`src/rtl/proc_pkg.sv`:
```
// Shared processor definitions: opcode field values and the fetch-unit state encoding.
package proc_pkg;

    localparam logic [2:0] OP_MV   = 3'b000;
    localparam logic [2:0] OP_MVI  = 3'b001;
    localparam logic [2:0] OP_ADD  = 3'b010;
    localparam logic [2:0] OP_SUB  = 3'b011;
    localparam logic [2:0] OP_HALT = 3'b111;

    typedef enum logic [2:0] {
        IDLE,
        FETCH_I,
        LOAD_I,
        LOAD_M,
        ISSUE,
        IMM,
        WAIT,
        HALTED
    } fetch_state_e;

    function automatic logic is_mvi(input logic [8:0] word);
        return word[8:6] == OP_MVI;
    endfunction

endpackage

```
`src/rtl/pc_counter.sv`:
```
// Program counter for the fetch unit: clear to zero, increment, natural wrap at 2**ADDR_W.
module pc_counter #(
    parameter int ADDR_W = 5
) (
    input  logic              Clock,
    input  logic              Resetn,
    input  logic              load_zero,
    input  logic              inc,
    output logic [ADDR_W-1:0] pc
);

    logic [ADDR_W-1:0] pc_d;
    logic [ADDR_W-1:0] pc_q;

    always_comb begin
        pc_d = pc_q;
        if (load_zero) begin
            pc_d = '0;
        end else if (inc) begin
            pc_d = pc_q + ADDR_W'(1);
        end
    end

    always_ff @(posedge Clock or negedge Resetn) begin
        if (!Resetn) begin
            pc_q <= '0;
        end else begin
            pc_q <= pc_d;
        end
    end

    assign pc = pc_q;

endmodule

```
`src/rtl/instr_fetch.sv`:
```
// Instruction fetch/issue sequencer feeding a multi-cycle processor from a synchronous program memory.
// Define FETCH_HALT_EN to make opcode 3'b111 stop fetching (state HALTED) instead of issuing it.
module instr_fetch
    import proc_pkg::*;
#(
    parameter int ADDR_W = 5
) (
    input  logic              Clock,
    input  logic              Resetn,
    input  logic              Start,
    output logic [ADDR_W-1:0] MemAddr,
    input  logic [8:0]        MemData,
    output logic [8:0]        DIN,
    output logic              Run,
    input  logic              Done,
    output logic              Busy,
    output logic              Halted
);

    fetch_state_e      state_d, state_q;
    logic [ADDR_W-1:0] mem_addr_d, mem_addr_q;
    logic [8:0]        din_d, din_q;
    logic [8:0]        ir_d, ir_q;
    logic [8:0]        imm_d, imm_q;
    logic              run_d, run_q;
    logic              busy_d, busy_q;
    logic              pc_load_zero;
    logic              pc_inc;
    logic [ADDR_W-1:0] pc;
    logic              halt_op;

`ifdef FETCH_HALT_EN
    assign halt_op = (MemData[8:6] == OP_HALT);
`else
    assign halt_op = 1'b0;
`endif

    pc_counter #(
        .ADDR_W(ADDR_W)
    ) u_pc (
        .Clock    (Clock),
        .Resetn   (Resetn),
        .load_zero(pc_load_zero),
        .inc      (pc_inc),
        .pc       (pc)
    );

    // The address register is one step ahead of the state: leaving FETCH_I it already
    // points at PC+1 so the immediate word of an mvi arrives during LOAD_M.
    always_comb begin
        state_d      = state_q;
        mem_addr_d   = mem_addr_q;
        din_d        = din_q;
        ir_d         = ir_q;
        imm_d        = imm_q;
        run_d        = 1'b0;
        pc_load_zero = 1'b0;
        pc_inc       = 1'b0;

        case (state_q)
            IDLE: begin
                if (Start) begin
                    pc_load_zero = 1'b1;
                    mem_addr_d   = '0;
                    state_d      = FETCH_I;
                end
            end
            FETCH_I: begin
                mem_addr_d = pc + ADDR_W'(1);
                state_d    = LOAD_I;
            end
            LOAD_I: begin
                ir_d = MemData;
                if (halt_op) begin
                    mem_addr_d = pc;
                    state_d    = HALTED;
                end else begin
                    pc_inc = 1'b1;
                    if (is_mvi(MemData)) begin
                        state_d = LOAD_M;
                    end else begin
                        din_d   = MemData;
                        run_d   = 1'b1;
                        state_d = ISSUE;
                    end
                end
            end
            LOAD_M: begin
                imm_d   = MemData;
                pc_inc  = 1'b1;
                din_d   = ir_q;
                run_d   = 1'b1;
                state_d = ISSUE;
            end
            ISSUE: begin
                if (is_mvi(ir_q)) begin
                    din_d   = imm_q;
                    state_d = IMM;
                end else begin
                    state_d = WAIT;
                end
            end
            IMM: begin
                if (Done) begin
                    mem_addr_d = pc;
                    state_d    = FETCH_I;
                end else begin
                    state_d = WAIT;
                end
            end
            WAIT: begin
                if (Done) begin
                    mem_addr_d = pc;
                    state_d    = FETCH_I;
                end
            end
            HALTED: begin
                state_d = HALTED;
            end
            default: begin
                state_d = IDLE;
            end
        endcase

        busy_d = (state_d != IDLE) && (state_d != HALTED);
    end

    always_ff @(posedge Clock or negedge Resetn) begin
        if (!Resetn) begin
            state_q    <= IDLE;
            mem_addr_q <= '0;
            din_q      <= '0;
            ir_q       <= '0;
            imm_q      <= '0;
            run_q      <= 1'b0;
            busy_q     <= 1'b0;
        end else begin
            state_q    <= state_d;
            mem_addr_q <= mem_addr_d;
            din_q      <= din_d;
            ir_q       <= ir_d;
            imm_q      <= imm_d;
            run_q      <= run_d;
            busy_q     <= busy_d;
        end
    end

`ifdef FETCH_HALT_EN
    logic halted_d, halted_q;

    assign halted_d = (state_d == HALTED);

    always_ff @(posedge Clock or negedge Resetn) begin
        if (!Resetn) begin
            halted_q <= 1'b0;
        end else begin
            halted_q <= halted_d;
        end
    end

    assign Halted = halted_q;
`else
    assign Halted = 1'b0;
`endif

    assign MemAddr = mem_addr_q;
    assign DIN     = din_q;
    assign Run     = run_q;
    assign Busy    = busy_q;

endmodule
```
`config.mk`:
```
export PLATFORM = asap7
export DESIGN_NAME = instr_fetch
export DESIGN_NICKNAME = d
export VERILOG_FILES = /design/src/rtl/proc_pkg.sv /design/src/rtl/pc_counter.sv /design/src/rtl/instr_fetch.sv
export SDC_FILE = /design/constraint.sdc
export NUM_CORES = 1
export LEC_CHECK = 0
export ABC_CLOCK_PERIOD_IN_PS = 510
export BUFFER_PORTS_ARGS = -buffer_cell BUFx2_ASAP7_75t_R
export CORE_AREA = 1 1 10.3 10.5
export CORNER = BC
export CTS_CLUSTER_SIZE = 25
export DETAILED_ROUTE_END_ITERATION = 6
export DIE_AREA = 0 0 11.3 11.5
export GPL_TIMING_DRIVEN = 1
export PLACE_DENSITY = 0.67
export SLEW_MARGIN = 10
export SYNTH_ARGS = -nofsm -noshare
export SYNTH_HDL_FRONTEND = slang
export SYNTH_SLANG_ARGS = --single-unit
export TNS_END_PERCENT = 100
```
`constraint.sdc`:
```
# times in ps, capacitances in fF
create_clock -name Clock -period 510 [get_ports Clock]
set_clock_uncertainty 5 [all_clocks]
set_input_delay 0 -clock Clock [delete_from_list [all_inputs] [get_ports Clock]]
set_output_delay 0 -clock Clock [all_outputs]
set_load 1 [all_outputs]
```
==> results of run 1 <==
registers in the layout, indices dropped and copies added (netlist names):
name / count
DIN: 9
imm_q: 9
Run: 1
ir_q: 9
Busy: 1
state_q: 3
u_pc.pc: 5
MemAddr: 5
layout make-up:
type	instances	area, sq um	share of cell area, %
inverter	37	1.66	3.52
multi-input combinational	180	20.0	42.4
timing repair buffer	70	5.12	10.9
clock buffer	5	0.365	0.773
tie	43	1.88	3.99
clock inverter	3	0.248	0.526
sequential	42	15.9	33.8
tap	68	1.98	4.20
cell usage in the layout, fill, tap and decap left out, drive strengths merged, types with 2 or more instances in the layout:
cell,n
OAI21,14
TIEHI,42
OR4,3
AOI22,13
NOR2,7
AO221,2
NOR3,2
OA33,3
OA211,11
OR3,9
AO31,9
OA21,26
DFFASRHQN,42
AO21,17
INV,40
XNOR2,3
AND3,15
AND2,14
BUF,75
OR2,5
NAND2,21
logic make-up (layout without fill, tap and decap cells):
kind of cell / Yosys count / count (layout) / synth area share (%)
XOR/XNOR: 3 / 3 / 1.22
buffers and inverters: 58 / 115 / 8.86
AND/OR/NAND/NOR: 79 / 79 / 18.5
other: 2 / 43 / 0.221
flip-flops: 42 / 42 / 40.3
AO/OA/AOI/OAI: 98 / 98 / 30.9
worst max-delay path, stage by stage, from the launching register on:
cell,delay [ps]
DFFASRHQNx1,111
INVx4,40
OR3x1,71
NAND2x1,22
OA21x2,18
BUFx2,13
stage by stage:
step	cells	total power [W]	instance area, sq um	worst slack, ps
2_1_floorplan	323	0.000694	41.3	331
6_report	448	0.000826	47.2	203
4_1_cts	448	0.000829	47.2	207
5_1_grt	448	0.000860	47.2	188
3_5_place_dp	399	0.000745	43.6	224
3_3_place_gp	399	0.000741	43.6	228
worst paths after layout:
kind	endpoint	depth (start not counted)	startpoint	slack, ps
max	ir_q[0]	5	state_q[2]	203
min	MemAddr[1]	3	Resetn	-0.5
max reg2reg	ir_q[0]	5	state_q[2]	203
min reg2reg	MemAddr[3]	1	MemAddr[3]	33
max in group asynchronous	DIN[3]	3	Resetn	472
min in group Clock	state_q[0]	4	Done	3
power groups by stage:
stage | clock network (W) | registers (W) | logic (W)
2_1_floorplan | 0 | 0.000253 | 0.000442
3_3_place_gp | 0 | 0.000295 | 0.000446
3_5_place_dp | 0 | 0.000296 | 0.000449
4_1_cts | 0.0000640 | 0.000291 | 0.000474
5_1_grt | 0.0000664 | 0.000297 | 0.000496
6_report | 0.0000626 | 0.000291 | 0.000472
layer usage:
layer / wire (um) / up-vias / share of wire (%) / track usage, %
M3: 344 / 143 / 46 / 14.2
M4: 65 / 24 / 8.7 / 1.99
M5: 23 / 0 / 3.1 / 2.03
M7: 0 / - / 0 / 0
M1: - / 1122 / - / -
M2: 310 / 1647 / 42 / 18.3
M6: 0 / 0 / 0 / 0
==> metrics.md, run 1 <==
| Metric | Value |
|---|---|
| Drt wl/cell | 1.66 um |
| Residual DRC | 0 |
| Req. time, crit path | 535 ps |
| Overall routing resource usage | 7.41% |
| Root Driver | BUFx2 |
| Vert. Die Dim | 11.5 um |
| Cts repair resizes | 0 |
| Biggest area consumer among synthesized cells | DFFASRHQNx1 |
| Row cnt | 34 |
| Switch Pwr | 0.000341 W |
| Full die area | 130 sq um |
| Synth Instances | 282 |
| Final Util | 55.6% |
| Setup TNS | 0 ps |
| IO buf count | 28 |
| Leak | 22.1 nW |
| Share of cells above drive strength 1 | 40.5% |
| Most frequent cell after synthesis | DFFASRHQNx1 |
| Achievable clock frequency | 3260 MHz |
| Crit path max fanout | 28 |
| Synth cell types | 34 |
| First-pass DRT Iterations | 3 |
| Final hold vios | 6 |
| Final ANT Viol Nets | 0 |
| Failing checks | hold timing |
| CTS tree | done |
| Main synth FF type | DFFASRHQNx1 |
| Top cell type's share of synthesized area | 40.3% |
| Vias in the first global route | 2710 |
| Post-Route WL | 743 um |
| Status | complete, but fails checks |
| Core ar. | 84.8 sq um |
| Critical Path Start Type | flip-flop |
| Vias/cell | 6.55 |
| Largest cells by area after synthesis | DFFASRHQNx1, OA21x2, AO31x2 |
| H-tree depth | 2 |
| Clock network power share | 7.6% |
| Tcrit/Tclk final | 60.2% |
| Int Pwr | 0.000485 W |
| Clock Pin Slew Worst Setup and Hold Paths | 31 ps |
| Async set-reset flop share out of synthesis | 100% |
| Num Clock Sinks | 42 |
| Top-Level Pins | 30 |
| # fillers | 479 |
| # setup viols final | 0 |
| Hold WS | -0.528 ps |
| Hold Crit Class | in -> async |
| RSZ-0062 raised after global routing | no |
| Slew @ Worst Pin | 178 ps |
| Sequential area share after synthesis | 40.3% |
| Setup Fix Bufs, Post-CTS | 0 |
| Largest net degree at the start of global routing | 43 |
| Post-synth top cells | DFFASRHQNx1, INVx1, OA21x2 |
| DP HPWL | 496 um |
| Ant diodes | 0 |
| Sw Ratio | 41.3% |
| Slew HR | 44.5% |
| Setup Crit Path Kind | reg -> reg |
| Period minus WS final | 307 ps |
| Grt ovf | 0 |
| Worst EP arrival | 332 ps |
| Post-CTS Hold Fix Bufs | 41 |
| Avg Cell Area, Syn | 0.140 sq um |
| Initial core utilization | 46.6% |
| Post-synthesis register bit count | 42 |
| Worst-Skew Late Latency | 41 ps |
| Mapped cell area | 39.5 sq um |
| Vias | 2936 |
| Sequential power share | 35.3% |
| Yosys warns | 1 |
| Max-slew violation count | 0 |
| Nets | 392 |
| Synth-to-Final Area Change | 19.4% |
| First-pass GRT wire length | 1.26 mm |
| Comb power frac | 57.2% |
| Die W | 11.3 um |
| Final Wtd Congestion | 0.526 |
| DRT iter0 DRCs | 33 |
| CTS max path bufs | 2 |
| Max-Cap Viols | 0 |
| CTS Buf Count | 5 |
| P per Cell Area | 17500 nW/um^2 |
| Max VDD drop | 4180 uV |
| Crit. End Element | flip-flop |
Power figures use the tool's default switching activity.
==> inputs of run 2 (changes only) <==
--- a/config.mk
+++ b/config.mk
@@ -5,7 +5,7 @@
 export SDC_FILE = /design/constraint.sdc
 export NUM_CORES = 1
 export LEC_CHECK = 0
-export ABC_CLOCK_PERIOD_IN_PS = 510
+export ABC_CLOCK_PERIOD_IN_PS = 310
 export BUFFER_PORTS_ARGS = -buffer_cell BUFx2_ASAP7_75t_R
 export CORE_AREA = 1 1 10.3 10.5
 export CORNER = BC
==> constraint.sdc (replaced) <==
# times in ps, capacitances in fF
create_clock -name Clock -period 310 [get_ports Clock]
set_clock_uncertainty 5 [all_clocks]
set_input_delay 0 -clock Clock [delete_from_list [all_inputs] [get_ports Clock]]
set_output_delay 0 -clock Clock [all_outputs]
set_load 1 [all_outputs]
==> run 2 against run 1 <==
The flow still finishes with violations (hold timing). Flip-flop and latch count unchanged. Fmax up 16%. Critical path depth unchanged. Non-clock buffer count increased by 6. Sequential share of layout area down 0.56 points. Largest cell class unchanged. Largest power group unchanged. Via count grew 0.44%. Combinational power grew 75%. Routed wire length rose by 6.1%.
==> metrics.md, run 2 (synthesis results as in run 1) <==
| Metric | Value |
|---|---|
| Status | complete, but fails checks |
| Failing checks | hold timing |
| Share of cells above drive strength 1 | 41.5% (+0.92 points) |
| Vias/cell | 6.50 (-0.88%) |
| Slew @ Worst Pin | 143 ps (-34.9 ps) |
| Final Instance Area | 48.0 sq um (+1.7%) |
| Post-DP Area | 44.1 sq um (+1.2%) |
| Worst-Skew Late Latency | 40 ps (about the same) |
| Critical Path Start Type | flip-flop |
| Nets | 398 (+1.5%) |
| CTS max path bufs | 2 (unchanged) |
| Overall routing resource usage | 7.71% (+0.29 points) |
| H-tree depth | 2 (unchanged) |
| Initial core utilization | 46.6% (unchanged) |
| Final ANT Viol Nets | 0 (unchanged) |
| Crit. End Element | flip-flop |
| Worst EP arrival | 287 ps (-46 ps) |
| Largest net degree at the start of global routing | 43 (unchanged) |
| DRT iter0 DRCs | 88 (+170%) |
| First-pass DRT Iterations | 4 (+1) |
| Top-Level Pins | 30 (unchanged) |
| Num Clock Sinks | 42 (unchanged) |
| Clock Pin Slew Worst Setup and Hold Paths | 26 ps (-5 ps) |
| Setup Crit Path Kind | reg -> reg |
| Grt ovf | 0 (unchanged) |
| Hold WS | -0.181 ps (+0.346 ps) |
| Max-Cap Viols | 0 (unchanged) |
| Core ar. | 84.8 sq um (unchanged) |
| Die W | 11.3 um (unchanged) |
| RSZ-0062 raised after global routing | no |
| CTS tree | done |
| P per Cell Area | 29200 nW/um^2 (+67%) |
| Full die area | 130 sq um (unchanged) |
| # setup viols final | 0 (unchanged) |
| Residual DRC | 0 (unchanged) |
| Vias in the first global route | 2712 (+0.074%) |
| Setup TNS | 0 ps (unchanged) |
| Ant diodes | 0 (unchanged) |
| Commonest non-fill, non-tap cells in the layout | BUFx2, DFFASRHQNx1, TIEHIx1, INVx1, OA21x2 |
| Hold Crit Class | in -> async |
| Root Driver | BUFx2 |
| Period minus WS final | 264 ps (-43.3 ps) |
| DP HPWL | 535 um (+7.8%) |
| Final hold vios | 1 (-5) |
| Cts repair resizes | 0 (unchanged) |
| Req. time, crit path | 333 ps (-202 ps) |
| Synth-to-Final Area Change | 21.4% |
| Post-Route WL | 788 um (+6.1%) |
| Tcrit/Tclk final | 85.1% (+25 points) |
| Final Util | 56.6% (+0.95 points) |
| Final Wtd Congestion | 0.528 (+0.38%) |
| Crit path max fanout | 18 (-36%) |
| Max VDD drop | 7430 uV (+78%) |
| First-pass GRT wire length | 1.30 mm (+3.1%) |
| Drt wl/cell | 1.74 um (+4.7%) |
| Achievable clock frequency | 3790 MHz (+16%) |
| Vias | 2949 (+0.44%) |
| # fillers | 449 (-6.3%) |
| Commonest non-fill, non-tap cell in the layout | BUFx2 |
| CTS Buf Count | 5 (unchanged) |
| IO buf count | 28 (unchanged) |
| Slew HR | 55.4% (+11 points) |
| Row cnt | 34 (unchanged) |
| Final Power | 0.00140 W (+70%) |
| Max-slew violation count | 0 (unchanged) |
| Leak | 22.8 nW (+3.3%) |
| Vert. Die Dim | 11.5 um (unchanged) |
## run 2: report_power, final
part | internal (W) | switching, W | total [W] | leakage (nW)
combinational | 0.000427 | 0.000397 | 0.000824 | 17.3
clock | 0.0000653 | 0.0000658 | 0.000131 | 0.674
sequential | 0.000345 | 0.000100 | 0.000445 | 4.87
total | 0.000837 | 0.000563 | 0.00140 | 22.8
## run 2: cell type report
cell class | count | area [sq um] | share of cell area [%]
multi-input combinational | 180 | 20.0 | 41.7
tap | 68 | 1.98 | 4.13
timing repair buffer | 76 | 5.64 | 11.8
sequential | 42 | 15.9 | 33.2
tie | 43 | 1.88 | 3.92
inverter | 37 | 1.66 | 3.47
clock buffer | 8 | 0.889 | 1.85
## run 2: worst max-delay path, stage by stage (launching register included)
cell and delay, ps:
DFFASRHQNx1 87, BUFx3 39, OR3x1 66, NAND2x1 21, OA21x2 18, BUFx2 13
## run 2: repair_timing
item	in CTS	in global routing
setup endpoints to repair	0	0
endpoints found under the hold margin	78	0
setup buffers	0	0
hold buffers	41	0
## run 2: path summary, 6_finish.rpt
kind                       startpoint  slack (ps)    endpoint  cells after the start
setup / recovery           state_q[1]          46    imm_q[2]                      5
hold / removal                 Resetn        -0.2     ir_q[8]                      3
setup reg to reg           state_q[1]          46    imm_q[2]                      5
hold reg to reg            MemAddr[3]          33  MemAddr[3]                      1
max in group asynchronous      Resetn         268      DIN[5]                      3
min in group Clock               Done         0.3  state_q[2]                      5
## run 2: metal layers
metal	routed length (um)	GRT usage (%)
M3	390	15.4
M7	0	0
M2	315	18.4
M4	61	1.89
M6	0	0
M5	21	1.99
## run 2: metrics by stage
step                      cells  hold slack, ps  setup WS (ps)
after detailed placement    405            15.1           62.8
final                       454          -0.181           46.2
after global routing        454           0.867           36.8
after global placement      405            14.6           68.1
after CTS                   454           0.401           46.0
after floorplan             323           -21.9            131
==> inputs of run 3 (changes only) <==
--- a/config.mk
+++ b/config.mk
@@ -7,15 +7,17 @@
 export LEC_CHECK = 0
 export ABC_CLOCK_PERIOD_IN_PS = 310
 export BUFFER_PORTS_ARGS = -buffer_cell BUFx2_ASAP7_75t_R
-export CORE_AREA = 1 1 10.3 10.5
+export CORE_AREA = 1 1 9.6 9.8
 export CORNER = BC
 export CTS_CLUSTER_SIZE = 25
 export DETAILED_ROUTE_END_ITERATION = 6
-export DIE_AREA = 0 0 11.3 11.5
+export DIE_AREA = 0 0 10.6 10.8
 export GPL_TIMING_DRIVEN = 1
 export PLACE_DENSITY = 0.67
 export SLEW_MARGIN = 10
 export SYNTH_ARGS = -nofsm -noshare
 export SYNTH_HDL_FRONTEND = slang
+export SYNTH_HIERARCHICAL = 1
+export SYNTH_MINIMUM_KEEP_SIZE = 0
 export SYNTH_SLANG_ARGS = --single-unit
 export TNS_END_PERCENT = 100
==> run 3 against run 2 <==
The flow now finishes without violations. Cell count fell by 9.7%. Design area fell by 12%. Fmax rose by 6.5%. Flip-flop and latch count did not move. Combinational power fell by 21%. Clock power fell by 3%. Clock-buffer cell count fell by 1. Total power fell by 14%. Critical path depth did not move. Sequential power fell by 3%. Critical path type unchanged. Highest routed layer unchanged.
==> metrics.md, run 3 <==
| Metric | Value |
|---|---|
| Vert. Die Dim | 10.8 um (-6.1%) |
| Largest net degree at the start of global routing | 43 (unchanged) |
| Async set-reset flop share out of synthesis | 100% (unchanged) |
| Mapped cell area | 33.8 sq um (-15%) |
| Post-synth top cells | DFFASRHQNx1, AO21x1, INVx1 |
| Achievable clock frequency | 4040 MHz (+6.5%) |
| Max VDD drop | 5960 uV (-20%) |
| CTS tree | done |
| Yosys warns | 33 (+32) |
| Nets | 358 (-10%) |
| Biggest area consumer among synthesized cells | DFFASRHQNx1 |
| Reg area | 15.9 sq um (unchanged) |
| Share of cells above drive strength 1 | 34.7% (-6.8 points) |
| Vias/cell | 6.05 (-6.9%) |
| Grt ovf | 0 (unchanged) |
| Worst-Skew Late Latency | 40 ps (about the same) |
| DRT iter0 DRCs | 59 (-33%) |
| Overall routing resource usage | 6.71% (-1.0 points) |
| DP HPWL | 401 um (-25%) |
| Avg Cell Area, Syn | 0.140 sq um (about the same) |
| Area of the multi-input gates | 14.8 sq um (-26%) |
| Max-Cap Viols | 0 (unchanged) |
| Final hold vios | 0 (-1) |
| Slew @ Worst Pin | 131 ps (-11.2 ps) |
| Placed cell count | 361 (-11%) |
| Status | completed |
| Top-Level Pins | 30 (unchanged) |
| Slew HR | 58.9% (+3.5 points) |
| Post-synthesis register bit count | 42 (unchanged) |
| Synth Instances | 241 (-15%) |
| Full die area | 114 sq um (-12%) |
| CTS Buf Count | 5 (unchanged) |
| Synth-to-Final Area Change | 24.3% |
| Root Driver | BUFx2 |
| # setup viols final | 0 (unchanged) |
| Vias | 2479 (-16%) |
| CTS max path bufs | 2 (unchanged) |
| Top cell type's share of synthesized area | 47.2% (+6.8 points) |
| Die W | 10.6 um (-6.2%) |
| Crit. End Element | flip-flop |
| Num Clock Sinks | 42 (unchanged) |
| Largest cells by area after synthesis | DFFASRHQNx1, AO21x1, NOR2x1 |
| Critical Path Start Type | flip-flop |
| Setup Crit Path Kind | reg -> reg |
| Period minus WS final | 248 ps (-16.1 ps) |
| Setup TNS | 0 ps (unchanged) |
| Residual DRC | 0 (unchanged) |
| Final ANT Viol Nets | 0 (unchanged) |
| Post-Route WL | 596 um (-24%) |
| Launch point of the worst path | state_q[1] |
| Commonest non-fill, non-tap cells in the layout | BUFx2, DFFASRHQNx1, TIEHIx1, AO21x1, INVx1 |
| Sequential area share after synthesis | 47.2% (+6.8 points) |
| Most frequent cell after synthesis | DFFASRHQNx1 |
| Vias in the first global route | 2266 (-16%) |
| Final Wtd Congestion | 0.509 (-3.6%) |
| Cts repair resizes | 0 (unchanged) |
| First-pass GRT wire length | 993 um (-24%) |
| RSZ-0062 raised after global routing | no |
| Reg-to-reg critical path startpoint | state_q[1] |
| Initial core utilization | 45.8% (-0.79 points) |
| Max-slew violation count | 0 (unchanged) |
| Layout Cells excl Fill | 410 (-9.7%) |
| Row cnt | 32 (-5.9%) |
| Worst EP arrival | 269 ps (-17 ps) |
| Synth cell types | 36 (+5.9%) |
| Req. time, crit path | 332 ps (about the same) |
| IO buf count | 28 (unchanged) |
| Clock Pin Slew Worst Setup and Hold Paths | 29 ps (+2 ps) |
| P per Cell Area | 28800 nW/um^2 (-1.4%) |
| H-tree depth | 2 (unchanged) |
| Drt wl/cell | 1.45 um (-16%) |
| Setup Fix Bufs, Post-CTS | 0 (unchanged) |
| Leak | 19.3 nW (-15%) |
| Crit path max fanout | 18 (unchanged) |
| # fillers | 410 (-8.7%) |
| Commonest non-fill, non-tap cell in the layout | BUFx2 |
| Ant diodes | 0 (unchanged) |
| Post-CTS Hold Fix Bufs | 41 (unchanged) |
| Core ar. | 73.7 sq um (-13%) |
| Tcrit/Tclk final | 79.9% (-5.2 points) |
| Hold Crit Class | in -> async |
| First-pass DRT Iterations | 3 (-1) |
| Main synth FF type | DFFASRHQNx1 |
run 3: cell families after synthesis:
family	Yosys count	share of synthesized area, %
and+or+nand+nor	75	20.4
AOI/OAI and AO/OA	72	22.4
buffers and inverters	47	8.72
DFF	42	47.2
other	3	0.389
xor gates and xnor gates	2	0.950
run 3: worst max-delay path, cell delays in order (launching register included):
cell and delay (ps):
DFFASRHQNx1 70, INVx1 26, AND2x2 31, AO32x1 65
NOR2x1 16, AO21x2 15
run 3: cell type report:
class	count	area share [%]
flip-flops and latches	42	37.9
multi-input cells	149	35.2
repair buffers	70	12.2
tie cells	43	4.48
well taps	64	4.45
inverters	34	3.72
clock buffers	7	1.84
clock inverters	1	0.208
run 3: path summary, 6_finish.rpt:
kind	cells past startpoint	slack, ps	endpoint
min	3	0.8	ir_q[2]
max in group asynchronous	3	274	u_pc/pc[2]
min reg2reg	1	35	MemAddr[2]
max	5	62	DIN[4]
min in group Clock	5	1	state_q[2]
max reg2reg	5	62	DIN[4]
run 3: stage by stage:
step                instance area (sq um)  hold slack, ps  setup WS, ps  power (W)  util, %
floorplan                            35.5           -21.9           119   0.000990        -
global placement                     38.1            12.3          76.6    0.00104     51.7
detailed placement                   38.1            12.5          71.6    0.00104     51.7
CTS                                  42.0           0.527          65.4    0.00121     56.9
global route                         42.0           0.358          55.8    0.00125     56.9
finish                               42.0           0.808          62.3    0.00121     56.9
run 3: report_power, final:
group / switching (W) / internal [W] / leakage, nW
clock network: 0.0000669 / 0.0000604 / 0.663
registers: 0.0000993 / 0.000333 / 4.75
logic: 0.000308 / 0.000342 / 13.9
total: 0.000474 / 0.000735 / 19.3
run 3: routing by layer:
metal | global-route usage, % | routed length (um)
M2 | 15.7 | 234
M3 | 13.1 | 276
M4 | 1.89 | 60
M5 | 2.23 | 25
M6 | 0 | 0
M7 | 0 | 0
